--- config.mk ---
export PLATFORM = asap7
export DESIGN_NAME = bnn_mem_buffer
export DESIGN_NICKNAME = d
export VERILOG_FILES = /design/src/rtl/bnn_mem_buffer_pkg.sv /design/src/rtl/bnn_mem_buffer_slot.sv /design/src/rtl/bnn_mem_buffer.sv
export SDC_FILE = /design/constraint.sdc
export NUM_CORES = 1
export LEC_CHECK = 0
export ABC_AREA = 0
export BUFFER_PORTS_ARGS = -buffer_cell BUFx2_ASAP7_75t_R
export CAP_MARGIN = 20
export CORE_MARGIN = 1
export CORE_UTILIZATION = 47
export CORNER = BC
export DETAILED_ROUTE_END_ITERATION = 6
export PLACE_DENSITY = 0.88
export SLEW_MARGIN = 30
export SYNTH_ARGS = -nofsm -noshare
export SYNTH_HDL_FRONTEND = slang
export SYNTH_SLANG_ARGS = --single-unit
--- constraint.sdc ---
# times in ps, capacitances in fF
create_clock -name clk -period 110 [get_ports clk]
set_input_delay 5.5 -clock clk [delete_from_list [all_inputs] [get_ports clk]]
set_output_delay 5.5 -clock clk [all_outputs]
set_load 10 [all_outputs]
--- src/rtl/bnn_mem_buffer_pkg.sv ---
`default_nettype none
// ============================================================================
//  Module      : bnn_mem_buffer_pkg
//  Description : Shared defaults and helpers for the BNN sample buffer.
//                Exports the default sample width and buffer depth, plus a
//                saturating increment used by the fill counter.
//  Revision    : 1.0 - initial release
// ============================================================================
package bnn_mem_buffer_pkg;

  localparam int BNN_DEFAULT_WIDTH  = 5;
  localparam int BNN_DEFAULT_LENGTH = 5;

  // Increment that stops at the limit instead of wrapping.
  function automatic int sat_inc(input int value, input int limit);
    return (value >= limit) ? limit : value + 1;
  endfunction

endpackage
`default_nettype wire

--- src/rtl/bnn_mem_buffer_slot.sv ---
`default_nettype none
// ============================================================================
//  Module      : bnn_mem_buffer_slot
//  Description : One width-bit storage slot of the sample buffer. Loads d on
//                an enabled edge, holds otherwise, clears on rst.
//  Ports       : clk, rst (sync, active-high), en (load enable),
//                d (next sample), q (stored sample, registered)
//  Revision    : 1.0 - initial release
// ============================================================================
module bnn_mem_buffer_slot #(
  parameter int width = 1
) (
  input  logic             clk,
  input  logic             rst,
  input  logic             en,
  input  logic [width-1:0] d,
  output logic [width-1:0] q
);

  logic [width-1:0] q_d;
  logic [width-1:0] q_q;

  always_comb begin
    q_d = q_q;
    if (en) begin
      q_d = d;
    end
  end

  always_ff @(posedge clk) begin
    if (rst) begin
      q_q <= '0;
    end else begin
      q_q <= q_d;
    end
  end

  assign q = q_q;

endmodule
`default_nettype wire

--- src/rtl/bnn_mem_buffer.sv ---
`default_nettype none
// ============================================================================
//  Module      : bnn_mem_buffer
//  Description : Shift-register sample buffer holding the last `length`
//                samples of `width` bits. Slot 0 is the newest sample; all
//                slots are presented as one flat word. A saturating counter
//                tracks how many valid samples are held.
//  Ports       : clk, rst (sync, active-high), en (shift enable),
//                data_in [width], data_out [width*length] (slot k at
//                [k*width +: width]), count [$clog2(length+1)], full
//  Revision    : 1.0 - initial release
// ============================================================================
module bnn_mem_buffer
  import bnn_mem_buffer_pkg::*;
#(
  parameter int width  = BNN_DEFAULT_WIDTH,
  parameter int length = BNN_DEFAULT_LENGTH
) (
  input  logic                         clk,
  input  logic                         rst,
  input  logic                         en,
  input  logic [width-1:0]             data_in,
  output logic [width*length-1:0]      data_out,
  output logic [$clog2(length+1)-1:0]  count,
  output logic                         full
);

  localparam int                  c_count_w   = $clog2(length + 1);
  localparam logic [c_count_w-1:0] c_count_max = c_count_w'(length);

  logic [width-1:0]     slot_q [length];
  logic [c_count_w-1:0] count_d;
  logic [c_count_w-1:0] count_q;
  logic                 full_d;
  logic                 full_q;

  // Slot chain: slot 0 takes the new sample, every other slot takes its
  // predecessor. All slots share the enable so the chain shifts as a unit.
  for (genvar k = 0; k < length; k++) begin : g_slot
    logic [width-1:0] slot_d;

    if (k == 0) begin : g_head
      assign slot_d = data_in;
    end else begin : g_tail
      assign slot_d = slot_q[k-1];
    end

    bnn_mem_buffer_slot #(
      .width (width)
    ) u_slot (
      .clk (clk),
      .rst (rst),
      .en  (en),
      .d   (slot_d),
      .q   (slot_q[k])
    );

    assign data_out[k*width +: width] = slot_q[k];
  end

  always_comb begin
    count_d = count_q;
    if (en) begin
      count_d = c_count_w'(sat_inc(int'(count_q), length));
    end
    // The counter saturates, so full is sticky until reset.
    full_d = (count_d == c_count_max);
  end

  always_ff @(posedge clk) begin
    if (rst) begin
      count_q <= '0;
      full_q  <= 1'b0;
    end else begin
      count_q <= count_d;
      full_q  <= full_d;
    end
  end

  assign count = count_q;
  assign full  = full_q;

endmodule
`default_nettype wire

=== Yosys cells after proc, flatten, opt, wreduce, memory -nomap -nowiden ===
Index checks and enable logic that the tools add are counted.

* Register bits after elaboration: 29
* Bits of input ports: 8

* Add/subtract/negate cells: 1
* $lt $le $gt $ge: 1
* Equality and inequality tests: 1
* Multiplexer cells: 2

{| class="wikitable"
|+ Operators by type and width
! operator !! number
|-
| two-way mux 3 bit || 2
|-
| adder 3 x 1 -> 3 bit (second input constant) || 1
|-
| equality test 3 bit (second input constant) || 1
|-
| greater-or-equal comparator 3 bit (second input constant) || 1
|}

=== Logic depth before layout (Yosys ltp) ===
* Depth after elaboration: 4
* Mapped depth: 5
* Mapped depth without buffers: 3

=== Cells and area by module ===
A second synthesis with hierarchy kept.

* Cells, all modules: 155
* Area, all modules: 19.231 µm²

{| class="wikitable"
|+ By module, submodules not included
! module !! times used !! cells an instance !! area an instance (µm²) !! seq. area each (µm²)
|-
| bnn_mem_buffer_slot || 5 || 27 || 3.353 || 1.458
|-
| bnn_mem_buffer || 1 || 20 || 2.464 || 1.166
|}

=== Least setup slack after synthesis ===
Ideal clock, no wire load.

* Path type: reg-to-reg
* Start: reg count_q[2], in the netlist count[2]
* End: reg count_q[0], in the netlist count[0]
* Setup time: 10.1 ps
* Arrival: 124.8 ps
* Data required time: 99.9 ps
* Setup slack: -24.9 ps
* Cell stages (with the launch flop): 4
* Path through: DFFHQNx1 -> INVx1 -> OR3x1 -> OA211x2

* Cells in the longest elaborated chain, start to end: 3

{| class="wikitable"
|+ RTL lines
! item !! RTL line !! RTL
|-
| from (decl) || bnn_mem_buffer.sv:33 || <nowiki>logic [c_count_w-1:0] count_q;</nowiki>
|-
| from (signal assigned) || bnn_mem_buffer.sv:75 || <nowiki>count_q <= count_d;</nowiki>
|-
| greater-or-equal comparator 3 bit || bnn_mem_buffer_pkg.sv:16 || <nowiki>return (value >= limit) ? limit : value + 1;</nowiki>
|-
| two-way mux 3 bit || bnn_mem_buffer_pkg.sv:16 ||
|-
| two-way mux 3 bit || bnn_mem_buffer.sv:63 || <nowiki>if (en) begin</nowiki>
|}

No other way between the ends.
A chain may end at the register's enable or synchronous reset.

=== Worst setup path after layout ===
* Start: reg count_q[0], in the netlist count[0]
* End: out count[0]

{| class="wikitable"
|+ RTL lines
! item !! RTL line !! RTL
|-
| to (decl) || bnn_mem_buffer.sv:24 || <nowiki>output logic [$clog2(length+1)-1:0] count,</nowiki>
|}

No word-level cell between the ends.

==> qor.yml <==
pwr:
  p_int_uw: 683
  p_leak_nw: 20.5
  seqPwrFrac_pct: 43.6
  clockPowerShare_pct: 23.8
  power_mw: 1.01
  comb_power_share_pct: 32.7
  p_sw_uw: 330
  swShare_pct: 32.6
  power_density_mw_per_mm2: 35900
  ir_worst_vdd_mv: 11.3
sta:
  skew_ps: 3.55
  timing.final.crit_share_pct: 110
  worst_pin_slew_ps: 38.4
  slew_viol_final: 0
  slew_headroom_pct: 88.0
  period_minus_slack_ps: 121
  setup_viol: 26
  finalHoldViolCount: 0
  layout_setup_ws_ps: -11.3
  max_freq_ghz: 8.25
  grt_setup_unrepaired: "yes"
drt:
  vias_per_cell: 5.61
  drt-m2-wl_um: 127
  routed_wl_um: 392
  dr.first_iter.drc_count: 36
  antenna_left: 0
  dr_wl_m3_um: 212
  drtPass1Iterations: 4
  wl_per_cell_um: 1.47
  num_vias: 1492
  routed-wl-m4_um: 36
  remaining_drc_errors: 0
clock_network:
  clock-root-buffer: "BUFx2"
  cts_tree: "done"
  cts_buffers: 5
  cts.clk_slew.worst_paths_ps: 21
  clock-sinks: 29
  clk_latency_ps: 37
  htreeDepth: 2
  cts_max_path_buffers: 2
critical_path:
  path_class: "reg -> out"
  cp_data_arrival_time_ps: 116
  start_kind: "flip-flop"
  cp_max_fo: 3
  crit_family: "flip-flops"
  crit_chain: "INVx3 > BUFx6f"
  critPathBufInv: 2
  endpoint_kind: "primary output"
  crit_slowest_cell: "DFFHQNx1"
  cp_slowest_stage_delay_ps: 49
  required_ps: 105
logic_synthesis:
  ys_types: 15
  ys_seq_area_share_pct: 50.0
  synth_top_area_share_pct: 50.0
  synthCells: 129
  ys_warn_count: 1
  syn_area_um2: 16.9
  avgSynthCellArea_um2: 0.131
  synth_common_cells: "29 x DFFHQNx1, 29 x INVx1, 26 x OA211x2, 25 x NAND2x1"
  ys.flop_type: "DFFHQNx1"
  synthTopCellsByArea: "DFFHQNx1 50%, OA211x2 18%, NAND2x1 13%, INVx1 7.5%, BUFx6f 3.4%"
  syn_nets: 137
  yosys_register_bits: 29
  synth_top_area_cell: "DFFHQNx1"
  ys_async_sr_fraction_pct: 0
floorplan:
  std_cell_rows: 21
  die_w_um: 8.00
  fp.coreArea_um2: 33.7
  die_area_um2: 64.0
  pin_count: 37
  die_height_um: 8.00
  start_util_pct: 50.2
run:
  max_cap_violations: 0
global_route:
  grt_pass1_vias: 1397
  grt_use_total_pct: 7.55
  grt_max_degree: 30
  grt_pass1_wl_um: 615
  overflow: 0
final_layout:
  nets: 231
  final_cell_count_no_fill: 266
  fillers: 138
  num_antenna_cells: 0
  area_growth_pct: 66.9
  drive_gt1_share_pct: 70.1
status:
  status: "finished, violations left"
  violations: "negative setup slack"
placed_design:
  io_buffers: 36
  gp_congestion: 0.517
  place_inst: 204
  pre_cts_ws_ps: 1.65
  hpwlAfterDp_um: 223
hold_path:
  hold_path_class: "in -> reg"
power by group through the flow:
| stage | Sequential (mW) | Combinational, mW | Clock [mW] |
|---|---|---|---|
| 3_3_place_gp | 0.459 | 0.213 | 0 |
| 3_5_place_dp | 0.459 | 0.216 | 0 |
| 4_1_cts | 0.441 | 0.305 | 0.239 |
| 6_report | 0.442 | 0.331 | 0.241 |
| 5_1_grt | 0.443 | 0.340 | 0.253 |
| 2_1_floorplan | 0.458 | 0.178 | 0 |
stage by stage:
step | cell area (µm²) | utilization (%) | hold WS (ps) | setup TNS [ps]
4_1_cts | 26.6 | 79.0 | 2.79 | -107
6_report | 28.2 | 83.8 | 3.95 | -121
2_1_floorplan | 17.2 | - | 16.2 | -16.2
3_5_place_dp | 20.8 | 61.7 | 28.0 | 0
3_3_place_gp | 20.8 | 61.7 | 27.6 | 0
5_1_grt | 28.2 | 83.8 | 2.94 | -233
kinds of logic (layout without fill, tap and decap cells):
family                 after synthesis  count (layout)  synth area share, %
flip-flops                          29              29                 50.0
AO/OA/AOI/OAI                       30              30                 20.3
AND/OR/NAND/NOR                     30              30                 15.6
buffers and inverters               40             135                 14.1
worst register-to-register path, stage delays in order, from the launching register on:
cell and delay, ps:
DFFHQNx1 49, INVx3 12, BUFx6f 14, AND4x1 22
OA21x2 17
routing by layer:
| metal | vias up | track usage, % | share of wire [%] |
|---|---|---|---|
| M6 | 0 | 0 | 0 |
| M7 | - | 0 | 0 |
| M2 | 788 | 13.4 | 32 |
| M1 | 595 | - | - |
| M5 | 0 | 3.09 | 3.8 |
| M4 | 24 | 3.39 | 9.2 |
| M3 | 85 | 16.9 | 54 |
layout by cell type, fill, tap and decap left out:
| cell | instances |
|---|---|
| BUFx3 | 46 |
| BUFx6f | 33 |
| DFFHQNx1 | 29 |
| OA211x2 | 26 |
| NAND2x1 | 25 |
| BUFx2 | 23 |
| INVx2 | 19 |
| INVx1 | 8 |
| INVx3 | 4 |
| OA21x2 | 3 |
| AND3x1 | 2 |
| INVx5 | 1 |
| OR3x1 | 1 |
| AO21x1 | 1 |
| AND4x1 | 1 |
| AND2x2 | 1 |
| BUFx4f | 1 |
path summary, 6_finish.rpt:
check | start | end | slack (ps) | cells after the start
max | count[0]$_SDFF_PP0_ | count[0] | -11 | 2
min reg2reg | g_slot[4].u_slot.q[4]$_SDFFE_PP0P_ | g_slot[4].u_slot.q[4]$_SDFFE_PP0P_ | 55 | 2
max reg2reg | count[0]$_SDFF_PP0_ | count[1]$_SDFF_PP0_ | -8 | 4
min | en | count[0]$_SDFF_PP0_ | 4 | 2
registers in the layout, summed over array words and instances (netlist names):
register	flops
count	3
full	1
g_slot.u_slot.q	25
cell type report:
| class | instances | area (µm²) | area share, % |
|---|---|---|---|
| multi-input combinational | 60 | 6.07 | 21.5 |
| inverter | 31 | 1.78 | 6.30 |
| tap | 42 | 1.22 | 4.34 |
| clock buffer | 7 | 0.554 | 1.96 |
| clock inverter | 1 | 0.0729 | 0.258 |
| timing repair buffer | 96 | 10.1 | 35.7 |
| sequential | 29 | 8.46 | 30.0 |
what timing repair did:
action	4_1_cts	5_1_grt
endpoints found under the setup margin	29	32
pin swaps	0	5
resized for setup	83	10
setup buffers	29	16
endpoints found under the hold margin	5	0
hold buffers	10	0
No activity file was read; power rests on OpenSTA's default activity.
